[src/rtl/serial_byte_deserializer.sv]
`default_nettype none
// ============================================================================
// Module   : serial_byte_deserializer
// Purpose  : Assembles strobe-qualified serial frames (start bit, 8 data bits
//            LSB first, optional even-parity bit, stop bit) into bytes. Each
//            good byte is presented with a one-cycle data_valid pulse. Bad
//            frames are dropped, flagged with one-cycle error pulses and
//            counted in a saturating counter.
// Build    : define SERIAL_PARITY_EN to add the parity bit and parity check.
//            Without it, frames are 10 bits and parity_err is tied to 0.
// Ports    : clk         rising-edge clock
//            reset       synchronous, active-high reset
//            bit_in      serial data, qualified by bit_valid
//            bit_valid   one-cycle strobe marking a sampled bit
//            data_out    last good byte (held between frames)
//            data_valid  one-cycle pulse when data_out updates
//            frame_err   one-cycle pulse: stop bit sampled as 0
//            parity_err  one-cycle pulse: parity mismatch
//            busy        high while a frame is in progress
//            err_count   saturating count of bad frames
// Revision : 1.0 - initial release
// ============================================================================
module serial_byte_deserializer #(
  parameter int DATA_W    = 8,
  parameter int ERR_CNT_W = 8
) (
  input  logic                 clk,
  input  logic                 reset,
  input  logic                 bit_in,
  input  logic                 bit_valid,
  output logic [DATA_W-1:0]    data_out,
  output logic                 data_valid,
  output logic                 frame_err,
  output logic                 parity_err,
  output logic                 busy,
  output logic [ERR_CNT_W-1:0] err_count
);

  localparam logic [2:0] C_LAST_BIT = 3'(DATA_W - 1);

  typedef enum logic [1:0] {
    IDLE   = 2'd0,
    DATA   = 2'd1,
    PARITY = 2'd2,
    STOP   = 2'd3
  } state_t;

  state_t                 state_q, state_d;
  logic [DATA_W-1:0]      shreg_q, shreg_d;
  logic [2:0]             cnt_q, cnt_d;
  logic [DATA_W-1:0]      data_out_q, data_out_d;
  logic                   data_valid_q, data_valid_d;
  logic                   frame_err_q, frame_err_d;
  logic                   busy_q, busy_d;
  logic [ERR_CNT_W-1:0]   err_count_q, err_count_d;
  logic                   par_mis;

`ifdef SERIAL_PARITY_EN
  logic                   par_q, par_d;
  logic                   parity_err_q, parity_err_d;

  // Even parity: data bits plus parity bit must XOR to zero.
  assign par_mis = ^{shreg_q, par_q};
`else
  assign par_mis = 1'b0;
`endif

  always_comb begin
    state_d      = state_q;
    shreg_d      = shreg_q;
    cnt_d        = cnt_q;
    data_out_d   = data_out_q;
    data_valid_d = 1'b0;
    frame_err_d  = 1'b0;
    err_count_d  = err_count_q;
`ifdef SERIAL_PARITY_EN
    par_d        = par_q;
    parity_err_d = 1'b0;
`endif

    case (state_q)
      IDLE: begin
        // A 1 on the line while idle is just the idle level; only a 0 starts a frame.
        if (bit_valid && !bit_in) begin
          state_d = DATA;
          cnt_d   = 3'd0;
        end
      end

      DATA: begin
        if (bit_valid) begin
          // Right shift with new bit entering at the MSB: after 8 bits the
          // first (LSB) bit has reached bit 0.
          shreg_d = {bit_in, shreg_q[DATA_W-1:1]};
          cnt_d   = cnt_q + 3'd1;
          if (cnt_q == C_LAST_BIT) begin
`ifdef SERIAL_PARITY_EN
            state_d = PARITY;
`else
            state_d = STOP;
`endif
          end
        end
      end

`ifdef SERIAL_PARITY_EN
      PARITY: begin
        if (bit_valid) begin
          par_d   = bit_in;
          state_d = STOP;
        end
      end
`endif

      STOP: begin
        if (bit_valid) begin
          // A 0 stop bit is not reused as a start bit; always return to IDLE.
          state_d = IDLE;
          if (bit_in && !par_mis) begin
            data_out_d   = shreg_q;
            data_valid_d = 1'b1;
          end else begin
            frame_err_d = !bit_in;
`ifdef SERIAL_PARITY_EN
            parity_err_d = par_mis;
`endif
            // One increment per bad frame regardless of how many error types.
            if (err_count_q != {ERR_CNT_W{1'b1}}) begin
              err_count_d = err_count_q + ERR_CNT_W'(1);
            end
          end
        end
      end

      default: state_d = IDLE;
    endcase

    busy_d = (state_d != IDLE);
  end

  always_ff @(posedge clk) begin
    if (reset) begin
      state_q      <= IDLE;
      shreg_q      <= '0;
      cnt_q        <= 3'd0;
      data_out_q   <= '0;
      data_valid_q <= 1'b0;
      frame_err_q  <= 1'b0;
      busy_q       <= 1'b0;
      err_count_q  <= '0;
`ifdef SERIAL_PARITY_EN
      par_q        <= 1'b0;
      parity_err_q <= 1'b0;
`endif
    end else begin
      state_q      <= state_d;
      shreg_q      <= shreg_d;
      cnt_q        <= cnt_d;
      data_out_q   <= data_out_d;
      data_valid_q <= data_valid_d;
      frame_err_q  <= frame_err_d;
      busy_q       <= busy_d;
      err_count_q  <= err_count_d;
`ifdef SERIAL_PARITY_EN
      par_q        <= par_d;
      parity_err_q <= parity_err_d;
`endif
    end
  end

  assign data_out   = data_out_q;
  assign data_valid = data_valid_q;
  assign frame_err  = frame_err_q;
  assign busy       = busy_q;
  assign err_count  = err_count_q;
`ifdef SERIAL_PARITY_EN
  assign parity_err = parity_err_q;
`else
  assign parity_err = 1'b0;
`endif

endmodule
`default_nettype wire

[config.mk]
export PLATFORM = ihp-sg13g2
export DESIGN_NAME = serial_byte_deserializer
export DESIGN_NICKNAME = d
export VERILOG_FILES = /design/src/rtl/serial_byte_deserializer.sv
export SDC_FILE = /design/constraint.sdc
export NUM_CORES = 1
export LEC_CHECK = 0
export BUFFER_PORTS_ARGS = -buffer_cell sg13g2_buf_4
export CAP_MARGIN = 20
export CORE_MARGIN = 20
export CORE_UTILIZATION = 59
export CTS_CLUSTER_SIZE = 8
export DETAILED_ROUTE_END_ITERATION = 8
export PLACE_DENSITY = 0.88
export SKIP_CTS_REPAIR_TIMING = 1
export SLEW_MARGIN = 20
export SYNTH_ARGS = -nofsm -noshare
export SYNTH_HDL_FRONTEND = slang
export SYNTH_SLANG_ARGS = --single-unit
[constraint.sdc]
create_clock -name clk -period 1.8 [get_ports clk]
set_input_delay 0.09 -clock clk [delete_from_list [all_inputs] [get_ports clk]]
set_output_delay 0.09 -clock clk [all_outputs]
set_load 0.01 [all_outputs]
==> results of run 1 <==
[kinds of logic (layout without fill, tap and decap cells)]
| group | Yosys count | in the layout | share of synthesized area, % |
|---|---|---|---|
| DFF | 31 | 31 | 58.1 |
| muxes | 1 | 1 | 0.694 |
| buffers and inverters | 11 | 43 | 3.26 |
| AOI/OAI and AO/OA | 29 | 29 | 10.1 |
| and+or+nand+nor | 82 | 82 | 27.3 |
| other | 2 | 32 | 0.555 |
[metal layers]
layer	part of all wire, %	vias up	track usage, %	wire length, um
Metal1	-	638	-	-
Metal2	53	523	14.8	2170
Metal3	44	24	7.83	1800
Metal4	2.4	0	0	98
Metal5	0	-	0	0
[flip-flops by register name, indices dropped and copies added (netlist names)]
register    cells
data_out        8
cnt_q           3
shreg_q         8
state_q         1
err_count       8
frame_err       1
data_valid      1
busy            1
[cells in the final DEF, fill, tap and decap left out, types with 2 or more instances in the layout]
cell	n
nor3_1	8
nand2_1	36
tiehi	31
nand3b_1	2
nand4_1	3
buf_1	7
buf_2	9
or2_1	3
buf_4	22
nor2_1	11
inv_1	4
o21ai_1	3
dfrbpq_1	31
nor2b_1	4
a21oi_1	25
and3_1	4
nand2b_1	5
[power groups by stage]
stage	clock network, uW	logic [uW]	registers, uW
detailed placement	0	35.3	948
finish	244	38.0	934
global route	281	42.7	932
CTS	251	35.3	934
floorplan	0	23.1	948
global placement	0	34.4	948
[critical path: cells and delay by family (launching register included)]
family	cells	cell delay, ns
flip-flops	1	0.26
AND/OR/NAND/NOR	4	0.84
[area by class of cell]
| cell class | instances | area [um2] |
|---|---|---|
| sequential | 31 | 1520 |
| multi-input combinational | 112 | 996 |
| fill | 149 | 769 |
| timing repair buffer | 30 | 386 |
| tie | 32 | 232 |
| clock buffer | 9 | 81.6 |
| inverter | 3 | 16.3 |
| clock inverter | 1 | 5.44 |
[through the flow]
stage	instances	cell area [um2]	hold slack, ns	power (uW)
final	218	3240	0.0453	1220
after floorplan	186	2830	0.149	971
after global routing	218	3240	0.0205	1260
after CTS	217	3220	0.00105	1220
after detailed placement	207	3130	0.245	983
after global placement	207	3130	0.246	982
[worst max-delay path by stage]
| stage | start | end | slack [ns] | depth (start not counted) |
|---|---|---|---|---|
| 2_1_floorplan | busy$_SDFF_PP0_ | err_count[6]$_SDFFE_PP0P_ | 0.87 | 5 |
| 3_3_place_gp | busy$_SDFF_PP0_ | err_count[1]$_SDFFE_PP0P_ | 0.67 | 4 |
| 3_5_place_dp | busy$_SDFF_PP0_ | err_count[4]$_SDFFE_PP0P_ | 0.63 | 4 |
| 4_1_cts | busy$_SDFF_PP0_ | err_count[4]$_SDFFE_PP0P_ | 0.61 | 4 |
| 5_1_grt | state_q[1]$_SDFF_PP0_ | data_out[7]$_SDFFE_PP0P_ | 0.54 | 5 |
| 6_report | busy$_SDFF_PP0_ | err_count[4]$_SDFFE_PP0P_ | 0.58 | 4 |
[synth_stat cells, types with 2 or more instances]
master    count
nand2b_1      5
a21oi_1      25
o21ai_1       3
nor2_1       11
nor3_1        8
and3_1        4
buf_1         5
nor2b_1       4
inv_1         3
nand3b_1      2
nand4_1       3
buf_2         2
or2_1         3
dfrbpq_1     31
nand2_1      36
==> run_results.csv, run 1 <==
group,metric,value,unit
floorplanning,die-area,11400,um2
layout,areaGrowthSynthToFinish,23.8,%
pwr,leakagePower,0.0677,uW
critical_path,worst_setup_path_start_kind,"register",
pwr,power.density,376,nW/um2
pwr,internal_power,1040,uW
cts,insertion_delay,0.23,ns
synthesis,netlist_area,2610,um2
timing,fin_worst_skew,0.00963,ns
drt,dr_total_vias,1185,
critical_path,path_common_cell,"nor3_1",
timing,finalSetupViolCount,0,
cts,clk_path_buf_depth,2,
hold_path,hold_path_class,"input port to register",
critical_path,cp.required,1.90,ns
critical_path,worst-r2r-setup-slack,0.58,ns
layout,diodes,0,
layout,layout-drive-gt1-share,15.6,%
pwr,p_clk_share,20.1,%
synthesis,ys_seq_area_share,58.1,%
synthesis,yosysTopAreaCell,"dfrbpq_1",
global_route,grt_pass1_vias,1129,
critical_path,r2r_cells,4,
synthesis,synth_cell_types,26,
place,io_buffer_count,22,
drt,wl_per_cell,18.6,um
critical_path,cp_slowest_cell,"nand3_1",
critical_path,crit_chain,"nand3_1 -> nor3_1 -> and3_1 -> nor3_1",
drt,vias_per_cell,5.44,
critical_path,end_kind,"register",
place,gp_congestion,0.510,
cts,clkTransAtPathRegs,0.05,ns
global_route,grt_overflow_total,0,
timing,slew_violations,0,
synthesis,synth_top_area_share,58.1,%
timing,rsz0062_at_grt,"no",
synthesis,postSynthCellCount,156,
floorplanning,core_region_area,4010,um2
pwr,vdd_ir_drop_max,3830,uV
synthesis,synth_area_per_cell,16.8,um2
critical_path,path_max_fanout,8,
global_route,track_usage,5.42,%
floorplanning,ios,24,
floorplanning,initial_utilization,65.3,%
hold_path,hold_depth,2,
global_route,grt_pass1_wl,6.64,mm
layout,final_core_util,80.8,%
cts,cts_num_sinks,31,
critical_path,setup.worst_path.class,"register to register",
run,drv_cap,0,
cts,cts_tree,"built",
cts,htree_levels,3,
synthesis,synth-seq-cells,31,
cts,cts_buffers,9,
timing,max_freq,818,MHz
pwr,p_switching,173,uW
critical_path,arrival,1.32,ns
floorplanning,die_h,107,um
place,dp_hpwl,3.17,mm
hold_path,holdPathEnd,"frame_err$_SDFF_PP0_",
timing,tightest_slew,0.334,ns
critical_path,r2r-start,"busy$_SDFF_PP0_",
timing,setup_tns,0,ns
drt,wirelength,4.06,mm
timing,drv_fanout,0,
layout,num-nets-final,223,
place,post-place-ws,0.632,ns
timing,finalCritPeriodShare,67.9,%
floorplanning,taps,0,
pwr,seqPwrFrac,76.8,%
drt,dr.pass1.iters,4,
drt,drt_drc_violations_left,0,
drt,ant_nets,0,
synthesis,ys_top_cells_by_area,"dfrbpq_1 58%, nand2_1 10%, a21oi_1 8.7%, nor2_1 3.1%, nor3_1 2.8%",
global_route,grt_start_max_net_pins,9,
timing,fin_ws,0.578,ns
pwr,swShare,14.2,%
global_route,antenna_found_initial,0,
floorplanning,die-width,107,um
synthesis,synth_warnings,1,
drt,dr.first_iter.drc_count,87,
timing,relSlewSlack,86.7,%
cts,cts_root_buffer,"buf_2",
hold_path,hold_start,"bit_in",
critical_path,crit_path_max_incr_delay,0.32,ns
timing,hold_viol,0,
floorplanning,row_count,16,
run_status,status,"complete, no violations",
pwr,power_frac_comb,3.1,%
timing,min_period,1.22,ns
synthesis,synth-main-ff-cell,"dfrbpq_1",
critical_path,r2r_end,"err_count[4]$_SDFFE_PP0P_",
(Power assumes the default switching activity.)
==> inputs of run 2 (changes only) <==
--- a/config.mk
+++ b/config.mk
@@ -8,10 +8,10 @@
 export BUFFER_PORTS_ARGS = -buffer_cell sg13g2_buf_4
 export CAP_MARGIN = 20
 export CORE_MARGIN = 20
-export CORE_UTILIZATION = 59
+export CORE_UTILIZATION = 55
 export CTS_CLUSTER_SIZE = 8
 export DETAILED_ROUTE_END_ITERATION = 8
-export PLACE_DENSITY = 0.88
+export PLACE_DENSITY = 0.83
 export SKIP_CTS_REPAIR_TIMING = 1
 export SLEW_MARGIN = 20
 export SYNTH_ARGS = -nofsm -noshare
==> constraint.sdc (replaced) <==
create_clock -name clk -period 1.3 [get_ports clk]
set_input_delay 0.065 -clock clk [delete_from_list [all_inputs] [get_ports clk]]
set_output_delay 0.065 -clock clk [all_outputs]
set_load 0.01 [all_outputs]
==> run 2 against run 1 <==
Net effect:
- combinational power increased by 42%
- critical path depth increased by 1
- fmax increased by 13%
- register-to-register slack got worse by 0.36 ns
- via count decreased by 1.1%
- die area increased by 4.5%
- sequential share of layout area decreased by 0.24 points
- global-route usage about the same
- largest cell class unchanged
- largest power group unchanged
==> run_results.csv, run 2 (synthesis results as in run 1) <==
group,metric,value,unit
cts,clkTransAtPathRegs,0.05,ns
timing,hold_viol,0,
timing,setup_tns,0,ns
floorplanning,die_h,109,um
floorplanning,row_count,17,
pwr,leakagePower,0.0875,uW
pwr,p_clk_share,20.2,%
timing,worst_hold_slack,0.0499,ns
timing,tightest_slew,0.210,ns
floorplanning,initial_utilization,59.3,%
hold_path,hold_path_class,"input port to register",
layout,final_cell_mix,"36 x nand2_1, 31 x dfrbpq_1, 31 x tiehi",
cts,clk_path_buf_depth,2,
floorplanning,die-area,11900,um2
timing,relSlewSlack,91.6,%
critical_path,cp.required,1.41,ns
timing,slew_violations,0,
timing,max_freq,928,MHz
floorplanning,die-width,109,um
global_route,grt_overflow_total,0,
floorplanning,taps,0,
layout,areaGrowthSynthToFinish,24.4,%
floorplanning,core_region_area,4410,um2
place,io_buffer_count,22,
cts,insertion_delay,0.23,ns
timing,min_period,1.08,ns
run_status,status,"complete, no violations",
critical_path,worst-r2r-setup-slack,0.22,ns
timing,drv_fanout,0,
pwr,internal_power,1450,uW
drt,dr.first_iter.drc_count,118,
critical_path,path_max_fanout,8,
pwr,power.density,519,nW/um2
cts,cts_buffers,9,
pwr,p_switching,243,uW
place,dp_cells,207,
critical_path,worst_setup_path_start_kind,"register",
cts,cts_tree,"built",
drt,drt_drc_violations_left,0,
place,dp_hpwl,3.27,mm
critical_path,arrival,1.18,ns
timing,finalSetupViolCount,0,
global_route,track_usage,5.41,%
pwr,seqPwrFrac,76.6,%
critical_path,end_kind,"register",
run,drv_cap,0,
pwr,swShare,14.4,%
floorplanning,ios,24,
layout,diodes,0,
cts,htree_levels,3,
pwr,power_frac_comb,3.2,%
place,gp_congestion,0.504,
timing,fin_worst_skew,0.00659,ns
drt,ant_nets,0,
layout,layout-drive-gt1-share,15.5,%
critical_path,setup.worst_path.class,"register to register",
timing,finalCritPeriodShare,82.9,%
global_route,grt_start_max_net_pins,9,
layout,final_common_cell,"nand2_1",
global_route,grt_pass1_vias,1217,
global_route,grt_pass1_wl,7.13,mm
global_route,antenna_found_initial,0,
timing,rsz0062_at_grt,"no",
pwr,vdd_ir_drop_max,3020,uV
drt,dr_total_vias,1172,
cts,cts_root_buffer,"buf_2",
drt,wl_per_cell,19.0,um
layout,num-nets-final,224,
cts,cts_num_sinks,31,
layout,stdcell_count,219,
drt,dr.pass1.iters,4,
drt,vias_per_cell,5.35,
drt,wirelength,4.16,mm
[run 2: cell types whose count changed in the layout (fill, tap and decap cells not counted)]
cell / before / now
dlygate4sd3_1: 1 / 2
[run 2: cell type report]
cell class	count	area, um2
clock buffer	9	81.6
clock inverter	1	5.44
fill	209	1160
inverter	3	16.3
multi-input combinational	112	996
sequential	31	1520
tie	32	232
timing repair buffer	31	403
[run 2: final timing paths]
check | start | endpoint | cells after the start
worst max-delay path | busy$_SDFF_PP0_ | err_count[6]$_SDFFE_PP0P_ | 5
worst min-delay path | bit_valid | busy$_SDFF_PP0_ | 3
worst max register to register | busy$_SDFF_PP0_ | err_count[6]$_SDFFE_PP0P_ | 5
worst min register to register | shreg_q[0]$_SDFFE_PP0P_ | data_out[0]$_SDFFE_PP0P_ | 2
[run 2: critical path, stage by stage, from the launching register on]
cell and delay, ns:
dfrbpq_1 0.26, nand3_1 0.10, buf_1 0.16, nor4_2 0.23, and3_1 0.17, nor3_1 0.04
[run 2: layer usage]
layer | track usage [%] | wire length [um] | up-vias
Metal1 | - | - | 639
Metal2 | 14.3 | 2410 | 523
Metal3 | 8.15 | 1740 | 10
Metal4 | 0 | 17 | 0
Metal5 | 0 | 0 | -
[run 2: power groups by stage]
stage / Sequential (uW) / Clock [uW] / Combinational (uW)
detailed placement: 1310 / 0 / 48.5
floorplan: 1310 / 0 / 32.0
finish: 1290 / 341 / 54.1
CTS: 1290 / 352 / 48.6
global route: 1290 / 390 / 62.3
global placement: 1310 / 0 / 47.3
[run 2: through the flow]
stage / utilization [%] / cell area [um2] / setup WS [ns] / total power (uW)
3_5_place_dp: 71.0 / 3130 / 0.223 / 1360
2_1_floorplan: - / 2830 / 0.373 / 1340
3_3_place_gp: 71.0 / 3130 / 0.266 / 1360
5_1_grt: 73.8 / 3250 / 0.131 / 1740
6_report: 73.8 / 3250 / 0.222 / 1690
4_1_cts: 73.0 / 3220 / 0.208 / 1690
==> inputs of run 3 (changes only) <==
--- a/config.mk
+++ b/config.mk
@@ -5,6 +5,7 @@
 export SDC_FILE = /design/constraint.sdc
 export NUM_CORES = 1
 export LEC_CHECK = 0
+export ABC_AREA = 1
 export BUFFER_PORTS_ARGS = -buffer_cell sg13g2_buf_4
 export CAP_MARGIN = 20
 export CORE_MARGIN = 20
==> constraint.sdc (replaced) <==
create_clock -name clk -period 1 [get_ports clk]
set_input_delay 0.05 -clock clk [delete_from_list [all_inputs] [get_ports clk]]
set_output_delay 0.05 -clock clk [all_outputs]
set_load 0.01 [all_outputs]
==> run 3 against run 2 <==
Net effect:
- the run now ends with negative setup slack unresolved
- sequential power rose by 33%
- synthesized cell count rose by 1.3%
- critical path depth up 2
- largest power group unchanged
- highest routed layer unchanged
==> run_results.csv, run 3 <==
group,metric,value,unit
timing,hold_viol,0,
timing,relSlewSlack,92.2,%
drt,drt_drc_violations_left,0,
run,drv_cap,0,
synthesis,ys_top_cells_by_area,"dfrbpq_1 59%, a21oi_1 9.8%, o21ai_1 6.0%, inv_1 5.0%, nand2_1 2.8%",
synthesis,synth_warnings,1,
place,io_buffer_count,22,
layout,diodes,0,
drt,dr.first_iter.drc_count,84,
layout,stdcell_count,244,
floorplanning,die-area,11800,um2
drt,ant_nets,0,
floorplanning,ios,24,
timing,min_period,1.09,ns
critical_path,path_buf_inv,1,
pwr,internal_power,1970,uW
pwr,p_clk_share,22.9,%
timing,max_freq,921,MHz
drt,wl_per_cell,20.0,um
pwr,power.density,675,nW/um2
timing,tightest_slew,0.196,ns
synthesis,synth-main-ff-cell,"dfrbpq_1",
layout,postLayoutCellArea,3460,um2
drt,dr.pass1.iters,4,
synthesis,synth_area_per_cell,16.4,um2
layout,final_common_cell,"tiehi",
layout,final_cell_mix,"31 x tiehi, 26 x buf_1, 26 x dfrbpq_1",
pwr,swShare,15.4,%
cts,cts_root_buffer,"buf_2",
synthesis,yosysTopAreaCell,"dfrbpq_1",
synthesis,synth-seq-cells,31,
cts,cts_num_sinks,31,
drt,wirelength,4.89,mm
pwr,power_frac_comb,4.0,%
critical_path,crit_path_max_incr_delay,0.19,ns
floorplanning,taps,0,
pwr,vdd_ir_drop_max,4990,uV
timing,finalSetupViolCount,6,
synthesis,synth_most_common_cell,"dfrbpq_1",
global_route,antenna_found_initial,0,
synthesis,netlist_area,2590,um2
synthesis,ys_seq_area_share,58.7,%
timing,drv_fanout,0,
critical_path,cp_slowest_cell,"dfrbpq_2",
layout,areaGrowthSynthToFinish,33.5,%
cts,cts_buffers,9,
floorplanning,row_count,17,
place,post_dp_cell_area,3200,um2
hold_path,hold_path_class,"input port to register",
cts,insertion_delay,0.24,ns
global_route,grt_start_max_net_pins,9,
layout,final.fill_count,185,
pwr,seqPwrFrac,73.2,%
critical_path,crit_chain,"nand3_1 -> nor3_2 -> nand4_1 -> buf_2 -> nand2_2 -> nand2_1 -> a21oi_2",
drt,dr_total_vias,1310,
cts,clkTransAtPathRegs,0.06,ns
run_status,status,"finished, violations left",
cts,cts_tree,"built",
critical_path,arrival,1.20,ns
run_status,violations,"negative setup slack",
synthesis,postSynthCellCount,158,
critical_path,cp.required,1.11,ns
floorplanning,die_h,109,um
floorplanning,initial_utilization,59.1,%
layout,final_core_util,78.9,%
critical_path,path_max_fanout,7,
global_route,grt_pass1_wl,7.65,mm
place,dp_cells,221,
pwr,leakagePower,0.0782,uW
pwr,p_switching,359,uW
layout,layout-drive-gt1-share,22.5,%
critical_path,setup.worst_path.class,"register to register",
synthesis,yosys-top-cells-count,"31 x dfrbpq_1, 28 x a21oi_1, 24 x inv_1, 17 x o21ai_1, 10 x nand2_1",
layout,num-nets-final,243,
synthesis,synth_cell_types,23,
timing,finalCritPeriodShare,109,%
critical_path,end_kind,"register",
synthesis,synth_top_area_share,58.7,%
floorplanning,die-width,109,um
timing,fin_worst_skew,0.00962,ns
place,dp_hpwl,3.56,mm
pwr,finalPower,2330,uW
critical_path,worst_setup_path_start_kind,"register",
global_route,grt_overflow_total,0,
global_route,track_usage,5.96,%
timing,rsz0062_at_grt,"yes",
drt,metal4_length,319,um
timing,slew_violations,0,
cts,clk_path_buf_depth,2,
drt,wl_metal3,1.99,mm
drt,vias_per_cell,5.37,
floorplanning,core_region_area,4380,um2
timing,fin_ws,-0.0861,ns
cts,htree_levels,3,
place,gp_congestion,0.500,
global_route,grt_pass1_vias,1265,
drt,wl_metal2,2.58,mm
critical_path,cp_top_family,"simple AND/OR/NAND/NOR gates",
-- run 3: changes by cell type after synthesis, sizes merged, moves of 4 or more --
cell,previous run,this run
nand2,36,13
inv,3,26
nand3,1,8
o21ai,3,17
nand2b,5,0
nor2b,4,0
xnor2,0,4
-- run 3: metal layers --
metal,global-route usage (%),vias to the layer above,share of wire [%]
Metal1,-,676,-
Metal2,15.3,579,53
Metal3,9.11,55,41
Metal4,0.282,0,6.5
Metal5,0,-,0
-- run 3: per-stage QoR --
step	TNS (ns)	hold WS, ns	setup slack, ns
2_1_floorplan	0	0.109	0.00771
3_3_place_gp	0	0.208	0.0111
3_5_place_dp	-0.366	0.215	-0.0753
4_1_cts	-0.516	-0.0426	-0.0980
5_1_grt	-1.14	0.0259	-0.166
6_report	-0.370	0.0376	-0.0861
-- run 3: power by group through the flow --
| stage | registers (uW) | clock network [uW] | logic [uW] |
|---|---|---|---|
| floorplan | 1730 | 0 | 53.7 |
| global placement | 1730 | 0 | 75.7 |
| detailed placement | 1730 | 0 | 78.6 |
| CTS | 1700 | 552 | 79.4 |
| global route | 1700 | 599 | 105 |
| finish | 1710 | 533 | 92.9 |
-- run 3: area by class of cell --
cell class / count / area [um2] / share of cell area, %
timing repair buffer: 47 / 530 / 15.3
sequential: 31 / 1530 / 44.2
tie: 32 / 232 / 6.72
clock inverter: 1 / 5.44 / 0.157
inverter: 26 / 151 / 4.36
multi-input combinational: 92 / 885 / 25.6
clock buffer: 15 / 125 / 3.62
-- run 3: path summary, 6_finish.rpt --
path / start / endpoint / slack (ns) / cells past startpoint
setup / recovery: err_count[1]$_SDFFE_PP0P_ / err_count[2]$_SDFFE_PP0P_ / -0.09 / 7
hold / removal: bit_in / shreg_q[7]$_SDFFE_PP0P_ / 0.04 / 3
setup reg to reg: err_count[1]$_SDFFE_PP0P_ / err_count[2]$_SDFFE_PP0P_ / -0.09 / 7
hold reg to reg: data_out[6]$_SDFFE_PP0P_ / data_out[6]$_SDFFE_PP0P_ / 0.29 / 2
-- run 3: kinds of logic (layout without fill, tap and decap cells) --
| logic type | count (synthesis) | in the layout | synth area share [%] |
|---|---|---|---|
| compound gates | 46 | 46 | 16.2 |
| xor+xnor | 4 | 4 | 2.24 |
| buf+inv | 33 | 89 | 7.92 |
| flops | 31 | 31 | 58.7 |
| other cells | 2 | 32 | 0.561 |
| simple gates | 42 | 42 | 14.4 |
-- run 3: worst reg2reg max path, stage delays in order, from the launching register on --
cell	delay (ns)
dfrbpq_2	0.19
nand3_1	0.11
nor3_2	0.12
nand4_1	0.17
buf_2	0.15
nand2_2	0.07
nand2_1	0.07
a21oi_2	0.07
